<file path="src/rtl/fifo_stream_reader_pkg.sv">
// Shared definitions for the FIFO stream reader: FSM encoding and skid depth.
package fifo_stream_reader_pkg;

    typedef enum logic {
        IDLE = 1'b0,
        RUN  = 1'b1
    } state_t;

    localparam int SKID_DEPTH = 2;

endpackage

</file>
<file path="src/rtl/fifo_skid_buf2.sv">
// Two-entry capture/pop buffer; the word arriving from the FIFO is presented
// directly when the buffer is empty, so a captured word costs no bubble.
module fifo_skid_buf2
    import fifo_stream_reader_pkg::*;
#(
    parameter int data_size = 16
) (
    input  logic                 clk,
    input  logic                 clear,
    input  logic                 push,
    input  logic [data_size-1:0] push_data,
    input  logic                 pop,
    output logic [data_size-1:0] head_data,
    output logic                 head_valid,
    output logic [1:0]           occupancy
);

    logic [data_size-1:0] slot0;
    logic [data_size-1:0] slot1;
    logic [1:0]           occ;

    assign occupancy  = occ;
    assign head_valid = (occ != 2'd0) | push;
    assign head_data  = (occ != 2'd0) ? slot0 : (push ? push_data : '0);

    // NOTE: sequential state uses <= so every register samples pre-edge values.
    always_ff @(posedge clk or negedge clear) begin
        if (!clear) begin
            slot0 <= '0;
            slot1 <= '0;
            occ   <= 2'd0;
        end else begin
            case (occ)
                2'd0: begin
                    if (push && !pop) begin
                        slot0 <= push_data;
                        occ   <= 2'd1;
                    end
                end
                2'd1: begin
                    case ({push, pop})
                        2'b11: slot0 <= push_data;
                        2'b10: begin
                            slot1 <= push_data;
                            occ   <= 2'(SKID_DEPTH);
                        end
                        2'b01: occ <= 2'd0;
                        default: ;
                    endcase
                end
                default: begin
                    if (pop) begin
                        slot0 <= slot1;
                        if (push) slot1 <= push_data;
                        else      occ   <= 2'd1;
                    end
                end
            endcase
        end
    end

endmodule

</file>
<file path="src/rtl/fifo_stream_reader.sv">
// Drains tile_len words per start from a registered-read FIFO and presents
// them as a valid/ready stream with a last marker and a done pulse.
module fifo_stream_reader
    import fifo_stream_reader_pkg::*;
#(
    parameter int data_size = 16,
    parameter int cnt_width = 12
) (
    input  logic                 clk,
    input  logic                 clear,
    input  logic                 start,
    input  logic [cnt_width-1:0] tile_len,
    input  logic                 fifo_empty,
    input  logic [data_size-1:0] fifo_dout,
    output logic                 fifo_r_en,
    output logic [data_size-1:0] m_data,
    output logic                 m_valid,
    input  logic                 m_ready,
    output logic                 m_last,
    output logic                 busy,
    output logic                 done
);

    state_t               state;
    logic [cnt_width-1:0] len;
    logic [cnt_width-1:0] issue_cnt;
    logic [cnt_width-1:0] out_cnt;
    logic                 inflight;
    logic [1:0]           occupancy;
    logic                 fire;

    fifo_skid_buf2 #(
        .data_size(data_size)
    ) u_skid (
        .clk       (clk),
        .clear     (clear),
        .push      (inflight),
        .push_data (fifo_dout),
        .pop       (fire),
        .head_data (m_data),
        .head_valid(m_valid),
        .occupancy (occupancy)
    );

    assign fire   = m_valid & m_ready;
    assign busy   = (state == RUN);
    assign m_last = m_valid & (out_cnt == len - 1'b1);

    // Words held plus the one in flight must leave room for the next read.
    assign fifo_r_en = (state == RUN) & (issue_cnt < len) & ~fifo_empty &
                       (({1'b0, occupancy} + {2'b00, inflight}) < 3'(SKID_DEPTH));

    always_ff @(posedge clk or negedge clear) begin
        if (!clear) begin
            state     <= IDLE;
            len       <= '0;
            issue_cnt <= '0;
            out_cnt   <= '0;
            inflight  <= 1'b0;
            done      <= 1'b0;
        end else begin
            inflight <= fifo_r_en;
            done     <= 1'b0;
            case (state)
                IDLE: begin
                    if (start) begin
                        if (tile_len != '0) begin
                            state     <= RUN;
                            len       <= tile_len;
                            issue_cnt <= '0;
                            out_cnt   <= '0;
                        end else begin
                            done <= 1'b1;
                        end
                    end
                end
                RUN: begin
                    if (fifo_r_en) issue_cnt <= issue_cnt + 1'b1;
                    if (fire) begin
                        out_cnt <= out_cnt + 1'b1;
                        if (m_last) begin
                            state <= IDLE;
                            done  <= 1'b1;
                        end
                    end
                end
                default: state <= IDLE;
            endcase
        end
    end

endmodule

</file>
<file path="config.mk">
export PLATFORM = asap7
export DESIGN_NAME = fifo_stream_reader
export DESIGN_NICKNAME = d
export VERILOG_FILES = /design/src/rtl/fifo_stream_reader_pkg.sv /design/src/rtl/fifo_skid_buf2.sv /design/src/rtl/fifo_stream_reader.sv
export SDC_FILE = /design/constraint.sdc
export NUM_CORES = 1
export LEC_CHECK = 0
export ABC_AREA = 1
export ABC_CLOCK_PERIOD_IN_PS = 410
export BUFFER_PORTS_ARGS = -buffer_cell BUFx2_ASAP7_75t_R
export CAP_MARGIN = 5
export CORE_UTILIZATION = 58
export CORNER = TC
export CTS_BUF_LIST = BUFx4_ASAP7_75t_R
export CTS_CLUSTER_SIZE = 24
export DETAILED_ROUTE_END_ITERATION = 16
export HOLD_SLACK_MARGIN = 3.0
export PLACE_DENSITY = 0.8
export SYNTH_ARGS = -nofsm -noshare
export SYNTH_HDL_FRONTEND = slang
export SYNTH_SLANG_ARGS = --single-unit
</file>
<file path="constraint.sdc">
# times in ps, capacitances in fF
create_clock -name clk -period 410 [get_ports clk]
set_input_delay 123 -clock clk [delete_from_list [all_inputs] [get_ports clk]]
set_output_delay 123 -clock clk [all_outputs]
set_load 2 [all_outputs]
</file>
### After elaboration in Yosys (flattened, before gate mapping)

Cells that the tools add are included.

* register bits: 73
* input bits: 33
* output and inout bits: 21
* logic and storage cells: 83

* $add $sub $neg: 4
* $lt $le $gt $ge: 2
* equal/unequal tests: 14
* muxes and demuxes: 31
* bitwise operators: 9
* reduce and logical (&&, ||, !) cells: 14

Operators by type and width (count)
* two-way mux 16 bit: 8
* case mux 16 bit (2 select lines): 2
* two-way mux 12 bit: 4
* case mux 12 bit (2 select lines): 2
* adder 12 x 1 -> 12 bit, second input constant: 2
* equality test 12 bit: 1
* < comparator 12 bit: 1
* AND reduction 3 bit: 4
* nonzero test 12 bit: 1
* subtractor 12 x 1 -> 12 bit, second input constant: 1
* inequality test 2 bit, second input constant: 5
* two-way mux 1 bit: 8
* case mux 2 bit (2 select lines): 2
* AND reduction 4 bit: 2
* two-way mux 2 bit: 3
* nonzero test 2 bit: 3
* AND 1 bit: 5
* equality test 2 x 1 -> 1 bit, second input constant: 2
* equality test 2 bit, second input constant: 2
* inequality test 2 x 1 -> 1 bit, second input constant: 2
* case mux 1 bit (2 select lines): 2
* adder 2 x 1 -> 3 bit: 1
* < comparator 3 x 2 -> 1 bit, second input constant: 1
* inequality test 3 x 1 -> 1 bit, second input constant: 1
* other kinds (7): 9

### Depth between registers and ports, before layout

Gate-level depths: netlist of run 1.

* depth after elaboration: 7
* mapped depth: 13
* gate-level depth less buffers: 11

### Hierarchy

From an unflattened synthesis of run 1, not the netlist that was laid out.

* cells, all modules: 631
* area, all modules: 82.552 µm²

Modules (own cells, without submodules)
* fifo_stream_reader: times used 1, cells each 374, area an instance 48.056 µm², sequential area each 14.784 µm²
* fifo_skid_buf2: times used 1, cells each 257, area an instance 34.496 µm², sequential area each 12.889 µm²

### Worst setup path after synthesis of run 1

Ideal clock, no wire load.

* path type: reg2out
* start: register len[3]
* end: output m_last
* arrival: 289.0 ps
* required time: 287.0 ps
* path slack: -2.0 ps
* cell stages (with the launch flop): 10
* buffers on the path: 0
* cells stage by stage: DFFASRHQNx1 NAND2x2 NOR2x2 NAND2x2 NOR2x2 XOR2x2 XNOR2x1 NAND2x1 NOR2x1 AND3x1

* longest elaborated chain between the ends: 3

RTL lines
* start, declared: RTL line fifo_stream_reader.sv:25 `logic [cnt_width-1:0] len;`
* start signal, assigned: RTL line fifo_stream_reader.sv:69 `len <= tile_len;`
* subtractor 12 x 1 -> 12 bit: RTL line fifo_stream_reader.sv:47 `assign m_last = m_valid & (out_cnt == len - 1'b1);`
* equality test 12 bit: RTL line fifo_stream_reader.sv:47
* AND 1 bit: RTL line fifo_stream_reader.sv:47
* end, declared: RTL line fifo_stream_reader.sv:19 `output logic m_last,`

No other way between the ends.

### Worst setup path in the final report of run 1

Same ends and word-level chain as after synthesis.

==> metrics list, run 1 <==
- By startpoint and endpoint, the worst setup path is classified as reg2out.
* End-of-flow core utilization: between 60 and 70%
- Sequential cells burn 36.6% of the power.
* Routed length on M3: 752 um
- After the flow finishes, the layout carries non-filler instances totaling 786.
* Worst Setup Slack, final: -64.25 ps
- Pwr dens: 10870 nW/um2
* Synth warnings: 1
- Maximum clock path buffer count: 2
- Post-route DRC: 0
- Sink Count: 73
* Post-synthesis cell area: between 70 and 80 um2
- Vias in the first global route: 5019
- In this run the number of H-tree levels came out at 3.
- Wire length of the first global-routing pass: ~2400 um
- The clock network burns 13.0% of the power.
* CTS Buf Count: 9
- Detailed-routing wirelength on M2: 495 um
- Combinational share of power: 50.4%
- Layout cell share with drive strength beyond 1: 29.12%
* Worst path top cell family by delay: simple AND/OR/NAND/NOR gates
- Cell-by-cell listing of the critical path: NAND2x2 -> NOR2x2 -> NAND2x2 -> NOR2x2 -> XOR2x2 -> XNOR2x1 -> NAND2x1 -> NOR2x1 -> AND3x1 -> BUFx3
- For the pin with the worst max-slew slack, the measured transition is 119.9 ps.
- M4 routed wirelength: 149 um
- Area of the placeable core: ~130 um2
* Setup tns final: -84.79 ps
- The tree is rooted in a BUFx4_ASAP7_75t_R.
- In the routed layout, each cell is associated on average with a via count of 6.746.
- Switching pwr: 392.6 uW
* Fin. max-slew vios: 0
* GRT Util Overall: 10.14%
- Once placement completed, the tool counted placed cells totaling 756.
- Router iterations before antenna repair: 4
- Commonest cells after routing, fill and taps aside: 80 x NOR2x1_ASAP7_75t_R, 73 x DFFASRHQNx1_ASAP7_75t_R, 73 x TIEHIx1_ASAP7_75t_R, 56 x INVx1_ASAP7_75t_R, 55 x AO21x1_ASAP7_75t_R
- Setup repair after global routing could not meet its margin everywhere.
- Worst-path maximum fanout: 3
- Clock-pin slew was measured on the worst setup and hold paths at 24 ps.
- Kind of end point of the critical path: primary output
- Slew margin rel.: 62.53%
* # setup viols final: 2
- STA classifies the critical path startpoint as a flop.
- The path class of the tightest hold or removal check is reg2reg.
- Clock tree skew after final layout: about 3.8 ps
- Average size of a mapped cell: 0.1354 um2
- Bufs and invs on worst path: 1
- Area growth from synthesis to layout: 15.89%
- Number of antenna diodes: 0
- The run finished, with violations left.
* Internal power: about 550 uW
* Synthesized instance count: ~550
- After layout, the worst path uses 115.7% of the clock period.
* Worst ir drop on vdd: between 0.003 and 0.004 V
* Source-to-sink clock delay at the later pin of the worst-skew pair: 64 ps
* Largest stage delay, worst path: between 70 and 80 ps
- The die is 13.37 um wide.
* Standard-cell row count: 41
- Die area: about 180 um2
- Summing the sequential cell areas from Yosys gives between 30% and 40% of the chip area.
- The initial utilization of the core area, before any placement, comes to ~60%.
- For this run, the post-layout net count is 733.
- Net switching fraction of the power: 41.58%
- Leaving out fill and tap cells, the most frequent cell in the layout is NOR2x1_ASAP7_75t_R.
* Arrival @ worst endpoint: 351 ps
* Synth cell types: 40
* Total via count after detailed routing: 5302
* Final estimated routing congestion in global placement: 0.5512
- After the first detailed-routing iteration, the DRC count stood at 88.
- Seq cells post-synth: between 70 and 80
- Io pins: 54
- I/O Buffers: 53
- For this run, the top clock speed supported by timing is 2109 MHz.
- Req. time, crit path: 287 ps
* Grt ovf: 0
- The tool flagged a number of max-cap violations equal to 0.
* Die Span Y: 13.37 um
- The detail route stage leaves a number of antenna-violating nets equal to 0.
* Number of hold-slack violations in the final timing report: 0
* TritonCTS clock tree: built
- The detailed router used layers up to and including M6.
- The final layout contains routed wiring with a total length of 1435 um.
* Total design power: roughly 940 uW
- Hold WS: ~66 ps
- After detailed routing, the average wire length per cell comes to 1.826 um.
* Estimated wirelength of the detail-placed design: 1052 um
- For this design, the slowest cell found on the critical path is DFFASRHQNx1_ASAP7_75t_R.
* Pin count of the biggest net entering global routing: 50
* Failing checks: negative setup slack
- Minimum clock period: 474.2 ps
- Leakage Power: 67.82 nW
## area by class of cell
class / count / area [um2]
well taps: 82 / 2.391
fillers: 649 / 38.64
repair buffers: 92 / 7.684
clock buffers: 9 / 0.9185
clock inverters: 6 / 0.4520
inverters: 69 / 3.310
tie cells: 73 / 3.193
flip-flops and latches: 73 / 27.67
multi-input cells: 382 / 41.28
## Yosys cell counts (all sizes together)
cell	number	share of area, %
OA21	22	3.0
NOR3	9	2.1
AO32	21	3.3
OA211	1	0.16
XOR2	18	3.9
INV	69	4.3
NOR2	85	10
TIEHI	1	0.058
OR4	5	0.70
AOI21	15	2.3
XNOR2	10	2.2
OAI22	4	0.78
BUF	32	4.4
DFFASRHQN	73	37
NAND3	12	2.6
AND4	3	0.41
AO22	4	0.74
NAND2	62	8.1
AND3	8	0.93
OR2	1	0.12
AND2	11	1.4
MAJ	3	0.52
AO21	55	6.4
OR3	4	0.47
OAI21	26	4.0
## routing by layer
| metal | vias up | global-route usage [%] |
|---|---|---|
| M1 | 2027 | - |
| M7 | - | 0 |
| M6 | 0 | 0 |
| M2 | 2929 | 22.83 |
| M3 | 315 | 21.36 |
| M5 | 3 | 2.911 |
| M4 | 28 | 2.474 |
## power by group through the flow
stage	Combinational [mW]	Sequential [mW]	Clock, mW
global placement	0.448	0.350	0
global route	0.500	0.350	0.131
detailed placement	0.454	0.352	0
floorplan	0.393	0.340	0
finish	0.476	0.346	0.123
CTS	0.468	0.346	0.125
## final timing paths
path | startpoint | end | slack, ps | cells after the start
min in group asynchronous | clear | out_cnt[3]$_DFFE_PN0P_ | 72 | 1
setup / recovery | len[3]$_DFFE_PN0P_ | m_last | -64 | 10
hold reg to reg | out_cnt[8]$_DFFE_PN0P_ | out_cnt[8]$_DFFE_PN0P_ | 66 | 1
setup reg to reg | busy$_DFF_PN0_ | out_cnt[9]$_DFFE_PN0P_ | 61 | 5
max in group asynchronous | clear | issue_cnt[9]$_DFFE_PN0P_ | 235 | 2
hold / removal | out_cnt[8]$_DFFE_PN0P_ | out_cnt[8]$_DFFE_PN0P_ | 66 | 1
## flip-flops by register name, indices dropped and copies added, names as in the netlist
name and flops:
inflight 1, out_cnt 12, u_skid.occupancy 2, len 12, busy 1, u_skid.slot1 16, done 1, u_skid.slot0 16
issue_cnt 12
## repair_timing
item	in CTS	in global routing
setup endpoints to repair	18	18
resized for setup	16	4
cloned	1	2
pin swaps	8	5
setup buffers	12	0
hold buffers	0	0
## through the flow
| step | setup slack, ps | area, um2 |
|---|---|---|
| global route | -77.90 | 86.90 |
| floorplan | -1.876 | 78.13 |
| global placement | 5.294 | 83.51 |
| detailed placement | -0.6885 | 83.51 |
| finish | -64.25 | 86.90 |
| CTS | -67.45 | 86.58 |
## kinds of logic after synthesis
group	after synthesis	share of synthesized area (%)
AOI/OAI and AO/OA	148	20.73
xor gates and xnor gates	28	6.086
adders and majority gates	3	0.5250
buffers and inverters	101	8.730
DFF	73	36.90
other	1	0.05833
and+or+nand+nor	200	26.97
(Power assumes the default switching activity.)
==> run 2: changes to the inputs <==
- CORE_ASPECT_RATIO: unset -> 0.7
==> run 2 against run 1 <==
- clock power is 8% higher
- worst hold slack worse by 2.5 ps
- critical path type unchanged
- maximum frequency is 0.22% lower
- global-route usage is 0.20 points higher
- final area is 0.17% lower
- non-clock buffer count is 2 higher
- core utilization is 0.50 points higher
- sequential power hardly changed
- the flow still finishes with violations (negative setup slack)
- final cell count is 1.5% lower
- sequential share of layout area is 0.054 points higher
==> metrics list, run 2 (synthesis results as in run 1) <==
* Arrival @ worst endpoint: 352 ps (about the same)
* Fmax: 2104 MHz (-0.22%)
- Source-to-sink clock delay at the later pin of the worst-skew pair: 65 ps (about the same)
- The actual slew at the worst max-slew pin is 158.5 ps (+38.60 ps).
* Effective utilization at floorplan: 60.26% (+0.53 points)
* Leakage Power: 67.92 nW (+0.16%)
- The HPWL after detailed placement is 1101 um (+4.6%).
- Commonest non-fill, non-tap cell in the layout: NOR2x1_ASAP7_75t_R
- Io pins: 54 (unchanged)
* CTS clk-pin slew, worst paths: 25 ps (about the same)
* Maximum clock path buffer count: 2 (unchanged)
* Run status: finished with violations
- Initial DRC count: 153 (+74%)
- Per-cell routed wire length: 1.922 um (+5.3%)
- The number of maximum-capacitance constraint violations was 0 (unchanged).
* Startpoint class of the critical path: flop
- Vias in the first global route: 4962 (-1.1%)
* Grt ovf: 0 (unchanged)
* Die area: 179.5 um2 (+0.41%)
- H-tree depth: 3 (unchanged)
- Wire length of the first global-routing pass: 2411 um (+2.1%)
* Setup repair after global routing missed its margin: true
- Post-layout net count: 734 (+0.14%)
- Worst ir drop on vdd: 0.003716 V (-1.5%)
- Kind of end point of the critical path: primary output
- Setup tns final: -90.74 ps (-5.955 ps)
- The number of buffers added to fix hold violations after cts was 0 (unchanged).
- Antenna Nets Post-Route: 0 (unchanged)
* Hold WS: 63.70 ps (-2.533 ps)
- Routed WL: 1488 um (+3.7%)
- The path class of the tightest hold or removal check is reg2reg.
* Number of hold-slack violations in the final timing report: 0 (unchanged)
* CTS Buf Count: 9 (unchanged)
- The share of cells above drive strength 1 came to 29.32% (+0.20 points).
- The power density relative to cell area was 11060 nW/um2 (+1.7%).
* Pin count of the biggest net entering global routing: 46 (-8.0%)
- The clock period minus final worst setup slack is 475.3 ps (+1.047 ps).
* Fill cells: 577 (-11%)
- TritonCTS clock tree: built
- Total design power: 959.1 uW (+1.6%)
- The total global routing track utilization came to 10.33% (+0.20 points).
* Post-route fraction of the period consumed by the critical path: 115.9% (+0.26 points)
- Worst Setup Path Type: reg2out
- Multi-input gate area: 41.13 um2 (-0.35%)
- Post-route DRC: 0 (unchanged)
- Sink Count: 73 (unchanged)
* Area growth from synthesis to layout: 15.69%
- The average via count per standard cell is 7.006 (+3.9%).
- The detailed-router iteration count before antenna repair came to 4 (unchanged).
* Slew margin rel.: 50.47% (-12 points)
* Area of the placeable core: 124.4 um2 (-0.88%)
- Req. time, crit path: 287 ps (about the same)
- The total via count after detailed routing was 5423 (+2.3%).
- Area of all sequential standard cells: 27.67 um2 (unchanged)
* Failing checks: negative setup slack
* Commonest cells after routing, fill and taps aside: 80 x NOR2x1_ASAP7_75t_R, 73 x DFFASRHQNx1_ASAP7_75t_R, 73 x TIEHIx1_ASAP7_75t_R, 56 x INVx1_ASAP7_75t_R, 55 x AO21x1_ASAP7_75t_R
- The number of inserted diodes came to 0 (unchanged).
- Worst Setup Slack, final: -65.30 ps (-1.047 ps)
- The clock skew after layout came to 4.093 ps (+0.3047 ps).
* Master cell of the clock root buffer: BUFx4_ASAP7_75t_R
- The routability-driven placement congestion ratio is 0.5647 (+2.4%).
- Worst-path maximum fanout: 3 (unchanged)
- # setup viols final: 2 (unchanged)
- I/O Buffers: 53 (unchanged)
- Die Span Y: 11.51 um (-14%)
- Largest registers ranked by flip-flop count: u_skid.slot0 x16, u_skid.slot1 x16
- The site row count was 34 (-17%).
* Die W: 15.59 um (+17%)
- The final-report max-slew violation count came to 0 (unchanged).
-- run 2: changes by cell type in the layout (fill, tap and decap cells not counted), moves of 2 or more --
cell,previous run,this run
BUFx3_ASAP7_75t_R,34,39
BUFx6f_ASAP7_75t_R,6,4
INVx2_ASAP7_75t_R,12,10
INVx5_ASAP7_75t_R,0,2
-- run 2: stage by stage --
| step | cell area [um2] | setup slack, ps | util (%) | instances |
|---|---|---|---|---|
| final | 86.75 | -65.30 | 69.72 | 774 |
| after detailed placement | 83.37 | 2.122 | 67.00 | 745 |
| after floorplan | 78.13 | -1.876 | - | 626 |
| after global routing | 86.75 | -76.86 | 69.72 | 774 |
| after CTS | 86.08 | -67.46 | 69.18 | 769 |
| after global placement | 83.37 | 4.544 | 67.00 | 745 |
-- run 2: repair_timing --
action,4_1_cts,5_1_grt
pin swaps,7,10
hold endpoints to repair,0,0
setup buffers,7,4
gates cloned,1,1
setup endpoints to repair,18,9
resized for setup,8,6
-- run 2: path summary, 6_finish.rpt --
kind                                             start                       end  slack [ps]  cells after the start
worst min-delay path            out_cnt[8]$_DFFE_PN0P_    out_cnt[8]$_DFFE_PN0P_          64                      1
worst max-delay path                len[0]$_DFFE_PN0P_                    m_last         -65                     10
worst max register to register          busy$_DFF_PN0_    out_cnt[9]$_DFFE_PN0P_          57                      6
worst min register to register  out_cnt[8]$_DFFE_PN0P_    out_cnt[8]$_DFFE_PN0P_          64                      1
min in group asynchronous                        clear    out_cnt[5]$_DFFE_PN0P_          71                      1
max in group asynchronous                        clear  issue_cnt[8]$_DFFE_PN0P_         233                      2
-- run 2: layout make-up --
| type | instances | share of cell area [%] |
|---|---|---|
| timing repair buffer | 94 | 8.891 |
| inverter | 69 | 3.832 |
| tap | 68 | 2.286 |
| sequential | 73 | 31.90 |
| tie | 73 | 3.681 |
| clock inverter | 6 | 0.8235 |
| clock buffer | 10 | 1.176 |
| multi-input combinational | 381 | 47.41 |
-- run 2: where the power goes --
part | leakage, nW | internal, mW | switching (mW)
Combinational | 53.0 | 0.224 | 0.258
Clock | 1.77 | 0.0508 | 0.0821
Sequential | 13.1 | 0.283 | 0.0617
Total | 67.9 | 0.557 | 0.402
-- run 2: worst max-delay path: stages (launching register included) --
cell and delay (ps):
DFFASRHQNx1_ASAP7_75t_R 72, NAND2x2_ASAP7_75t_R 26, NOR2x2_ASAP7_75t_R 17, NAND2x2_ASAP7_75t_R 17, NOR2x2_ASAP7_75t_R 17, XOR2x2_ASAP7_75t_R 40
XNOR2x1_ASAP7_75t_R 23, NAND2x1_ASAP7_75t_R 16, NOR2x1_ASAP7_75t_R 12, AND3x1_ASAP7_75t_R 27, BUFx3_ASAP7_75t_R 20
-- run 2: routing by layer --
metal  global-route usage (%)  routed length, um  part of all wire [%]
M2                      26.13                548                    37
M3                      19.02                697                    47
M4                      2.796                182                    12
M5                      3.079                 60                   4.0
M6                          0                  0                     0
M7                          0                  0                     0
==> run 3: changes to the inputs <==
- SYNTH_HIERARCHICAL: unset -> 1
- SYNTH_MINIMUM_KEEP_SIZE: unset -> 0
==> run 3 against run 2 <==
- the flow still finishes with violations (negative setup slack)
- worst setup slack improved by 2.1 ps
- synthesized cell count increased by 14%
- final area increased by 8.5%
- highest routed layer unchanged
==> metrics list, run 3 <==
- The run finished, with violations left.
- Failing checks: negative setup slack
* Synth cell types: 40 (unchanged)
* Number of hold-slack violations in the final timing report: 0 (unchanged)
- Router iterations before antenna repair: 3 (-1)
- Cell with the most instances after synthesis: NAND2x1_ASAP7_75t_R
- Pin count of the biggest net entering global routing: 47 (+2.2%)
- Total via count after detailed routing: 5926 (+9.3%)
- The post-route total power was 1.554 mW (+62%).
* Leakage Power: 66.16 nW (-2.6%)
- Standard-cell row count: 36 (+5.9%)
- The total clock buffers created by CTS is 9 (unchanged).
* Slew margin rel.: 58.35% (+7.9 points)
* Reported max-cap violation count: 0 (unchanged)
- Effective utilization at floorplan: 59.80% (-0.46 points)
- Vias in the first global route: 5439 (+9.6%)
* Setup repair after global routing missed its margin: true
- The synthesis-stage register bit count is 73 (unchanged).
* Synth warnings: 33 (+32)
- Most frequently used flop master after synthesis: DFFASRHQNx1_ASAP7_75t_R
- Detailed-routing wirelength on M2: 644 um (+18%)
* Area share of fa/ha/maj cells after synthesis: 0.6358% (+0.11 points)
- The clock skew after layout came to 5.011 ps (+0.9181 ps).
- Arrival @ worst endpoint: 350 ps (-2 ps)
- Highest metal layer with signal wires: M5
* Kind of end point of the critical path: primary output
- Fraction of registers with async set/reset: 100.0% (unchanged)
* GRT Util Overall: 10.19% (-0.14 points)
- Per-cell routed wire length: 1.874 um (-2.5%)
- The worst setup path is of the reg2out kind.
- The fraction of the mapped netlist area in simple logic gates came to 30.27% (+3.3 points).
* Detailed-route vias per instance: 6.964 (-0.61%)
- The cell count after synthesis came to 631 (+14%).
- The number of inserted diodes came to 0 (unchanged).
- The final-report max-slew violation count came to 0 (unchanged).
* Minimum clock period: 473.2 ps (-2.113 ps)
- Tracing the worst setup path back leads to its startpoint at len[0]$_DFFE_PN0P_.
* Post-Layout Cell Count: 851 (+9.9%)
* Startpoint class of the critical path: flop
- The worst IR drop on VDD came to 0.004912 V (+32%).
- Compared with the post-synthesis result, the final layout area differs by 14.06%.
- CTS clk-pin slew, worst paths: 26 ps (about the same)
- The number of top-level pins was 54 (unchanged).
- The maximum net fanout on the critical path came to 6 (+3).
* Final estimated routing congestion in global placement: 0.5533 (-2.0%)
* Path type of the worst min-delay path: reg2reg
* Synthesized-area fraction occupied by ao, oa, aoi and oai cells: 21.16% (+0.43 points)
- The critical path ends at m_last.
- The share of the synthesized area in the top cell type is 33.52% (-3.4 points).
* Master cell of the clock root buffer: BUFx4_ASAP7_75t_R
- Terminus of the critical flop-to-flop path: issue_cnt[10]$_DFFE_PN0P_
- Combinational family with the most area after synthesis: simple AND/OR/NAND/NOR gates
- The post-placement worst setup slack is 10.26 ps (+8.133 ps).
- Initial DRC count: 162 (+5.9%)
- The die height came to 11.98 um (+4.1%).
* Top post-synthesis cells by count: 97 x NAND2x1_ASAP7_75t_R, 81 x INVx1_ASAP7_75t_R, 73 x DFFASRHQNx1_ASAP7_75t_R, 73 x OAI21x1_ASAP7_75t_R, 58 x NOR2x1_ASAP7_75t_R
- Routed WL: 1595 um (+7.2%)
- H-tree depth: 3 (unchanged)
- In this run the critical register-to-register path is launched from len[2]$_DFFE_PN0P_.
- Fmax: 2113 MHz (+0.45%)
* Post-layout net count: 807 (+9.9%)
- In the layout the commonest cells are 94 x NAND2x1_ASAP7_75t_R, 79 x INVx1_ASAP7_75t_R, 73 x OAI21x1_ASAP7_75t_R, 73 x DFFASRHQNx1_ASAP7_75t_R, 73 x TIEHIx1_ASAP7_75t_R.
- The HPWL after detailed placement came to 1210 um (+9.9%).
- The number of port buffers is 53 (unchanged).
* Library cell with the largest summed area after synthesis: DFFASRHQNx1_ASAP7_75t_R
* Reg2reg setup slack: 44 ps (-13 ps)
- Antenna Nets Post-Route: 0 (unchanged)
- Source-to-sink clock delay at the later pin of the worst-skew pair: 64 ps (about the same)
* Req. time, crit path: 287 ps (about the same)
- The worst reg2reg path depth was 13 (+7).
- The power density relative to cell area came to 16510 nW/um2 (+49%).
- Post-synthesis cell area: 82.55 um2 (+10%)
- Grt ovf: 0 (unchanged)
* Post-route DRC: 0 (unchanged)
- Placed cell count: 829 (+11%)
- The final worst-path cycle share was 115.4% (-0.52 points).
- In the final layout, the registers with the most flip-flops are u_skid/slot0 x16, u_skid/slot1 x16.
- The share of cells above drive strength 1 was 26.19% (-3.1 points).
- The final design area excluding fillers was 94.16 um2 (+8.5%).
- The M3 routed wirelength came to 745 um (+6.9%).
- The share of the yosys chip area belonging to registers was 33.52% (-3.4 points).
- The total die area came to 194.8 um2 (+8.5%).
- The share of the synthesized netlist area taken by xor and xnor gates was 4.663% (-1.4 points).
- The standard cell area after detailed placement is 91.53 um2 (+9.8%).
* M4 routed wirelength: 163 um (-10%)
- # setup viols final: 2 (unchanged)
* Worst Setup Slack, final: -63.18 ps (+2.113 ps)
- Maximum clock path buffer count: 2 (unchanged)
* Commonest non-fill, non-tap cell in the layout: NAND2x1_ASAP7_75t_R
- The core region area is 138.0 um2 (+11%).
- The global-route wire length before repair came to 2638 um (+9.4%).
- The horizontal extent of the die is 16.26 um (+4.3%).
- The actual slew at the worst max-slew pin is 133.3 ps (-25.20 ps).
- TritonCTS clock tree: built
* Top cells by area, synth: DFFASRHQNx1_ASAP7_75t_R 34%, OAI21x1_ASAP7_75t_R 10%, NAND2x1_ASAP7_75t_R 10%
- The number of clock sinks is 73 (unchanged).
- Average size of a mapped cell: 0.1308 um2 (-3.3%)
==> run 3: through the flow <==
step | util, % | setup TNS (ps) | hold WS, ps
after floorplan | - | 0 | 61.26
after global placement | 66.31 | 0 | 64.25
after detailed placement | 66.31 | 0 | 64.92
after CTS | 67.90 | -96.52 | 63.96
after global routing | 68.21 | -117.5 | 65.35
final | 68.21 | -96.90 | 64.65
==> run 3: logic make-up (layout without fill, tap and decap cells) <==
family | count (synthesis) | after routing
AO/OA/AOI/OAI | 159 | 159
adder cells (fa/ha/maj) | 4 | 4
XOR/XNOR | 24 | 24
AND/OR/NAND/NOR | 243 | 243
buffers and inverters | 126 | 203
flip-flops | 73 | 73
other | 2 | 73
==> run 3: worst max-delay path: stages (launching register included) <==
cell and delay, ps:
DFFASRHQNx1_ASAP7_75t_R 76, NAND2x2_ASAP7_75t_R 26, NOR2x2_ASAP7_75t_R 29, NAND2x2_ASAP7_75t_R 23, XOR2x2_ASAP7_75t_R 32, OR4x1_ASAP7_75t_R 37
NOR3x1_ASAP7_75t_R 16, AND3x1_ASAP7_75t_R 25, BUFx3_ASAP7_75t_R 19
==> run 3: layout make-up <==
type	count	area (um2)
clock buffer	10	1.021
tap	72	2.100
sequential	73	27.67
tie	73	3.193
multi-input combinational	430	47.06
inverter	92	4.389
timing repair buffer	95	8.194
clock inverter	6	0.5249
fill	741	43.89
==> run 3: metal layers <==
| layer | vias to the layer above | track usage (%) |
|---|---|---|
| M7 | - | 0 |
| M6 | 0 | 0 |
| M5 | 0 | 2.472 |
| M4 | 49 | 2.032 |
| M3 | 358 | 18.87 |
| M2 | 3285 | 26.65 |
| M1 | 2234 | - |
==> run 3: worst min path at each step <==
stage	endpoint	startpoint	cells past startpoint
after floorplan	out_cnt[5]$_DFFE_PN0P_	out_cnt[5]$_DFFE_PN0P_	1
after global placement	out_cnt[5]$_DFFE_PN0P_	out_cnt[5]$_DFFE_PN0P_	1
after detailed placement	out_cnt[5]$_DFFE_PN0P_	out_cnt[5]$_DFFE_PN0P_	1
after CTS	out_cnt[5]$_DFFE_PN0P_	out_cnt[5]$_DFFE_PN0P_	1
after global routing	issue_cnt[6]$_DFFE_PN0P_	issue_cnt[6]$_DFFE_PN0P_	1
final	out_cnt[5]$_DFFE_PN0P_	out_cnt[5]$_DFFE_PN0P_	1
==> run 3: repair_timing <==
item                       in CTS  in global routing
hold endpoints to repair        0                  0
hold buffers                    0                  0
setup endpoints to repair       2                  5
resized for setup               9                  6
setup buffers                   3                  3
pin swaps                       5                  4
gates cloned                    1                  0
==> run 3: where the power goes <==
group,leakage (nW),total [mW],internal (mW),switching [mW]
registers,12.0,0.389,0.313,0.0762
clock network,1.81,0.134,0.0512,0.0827
logic,52.4,1.03,0.424,0.607
total,66.2,1.55,0.788,0.766
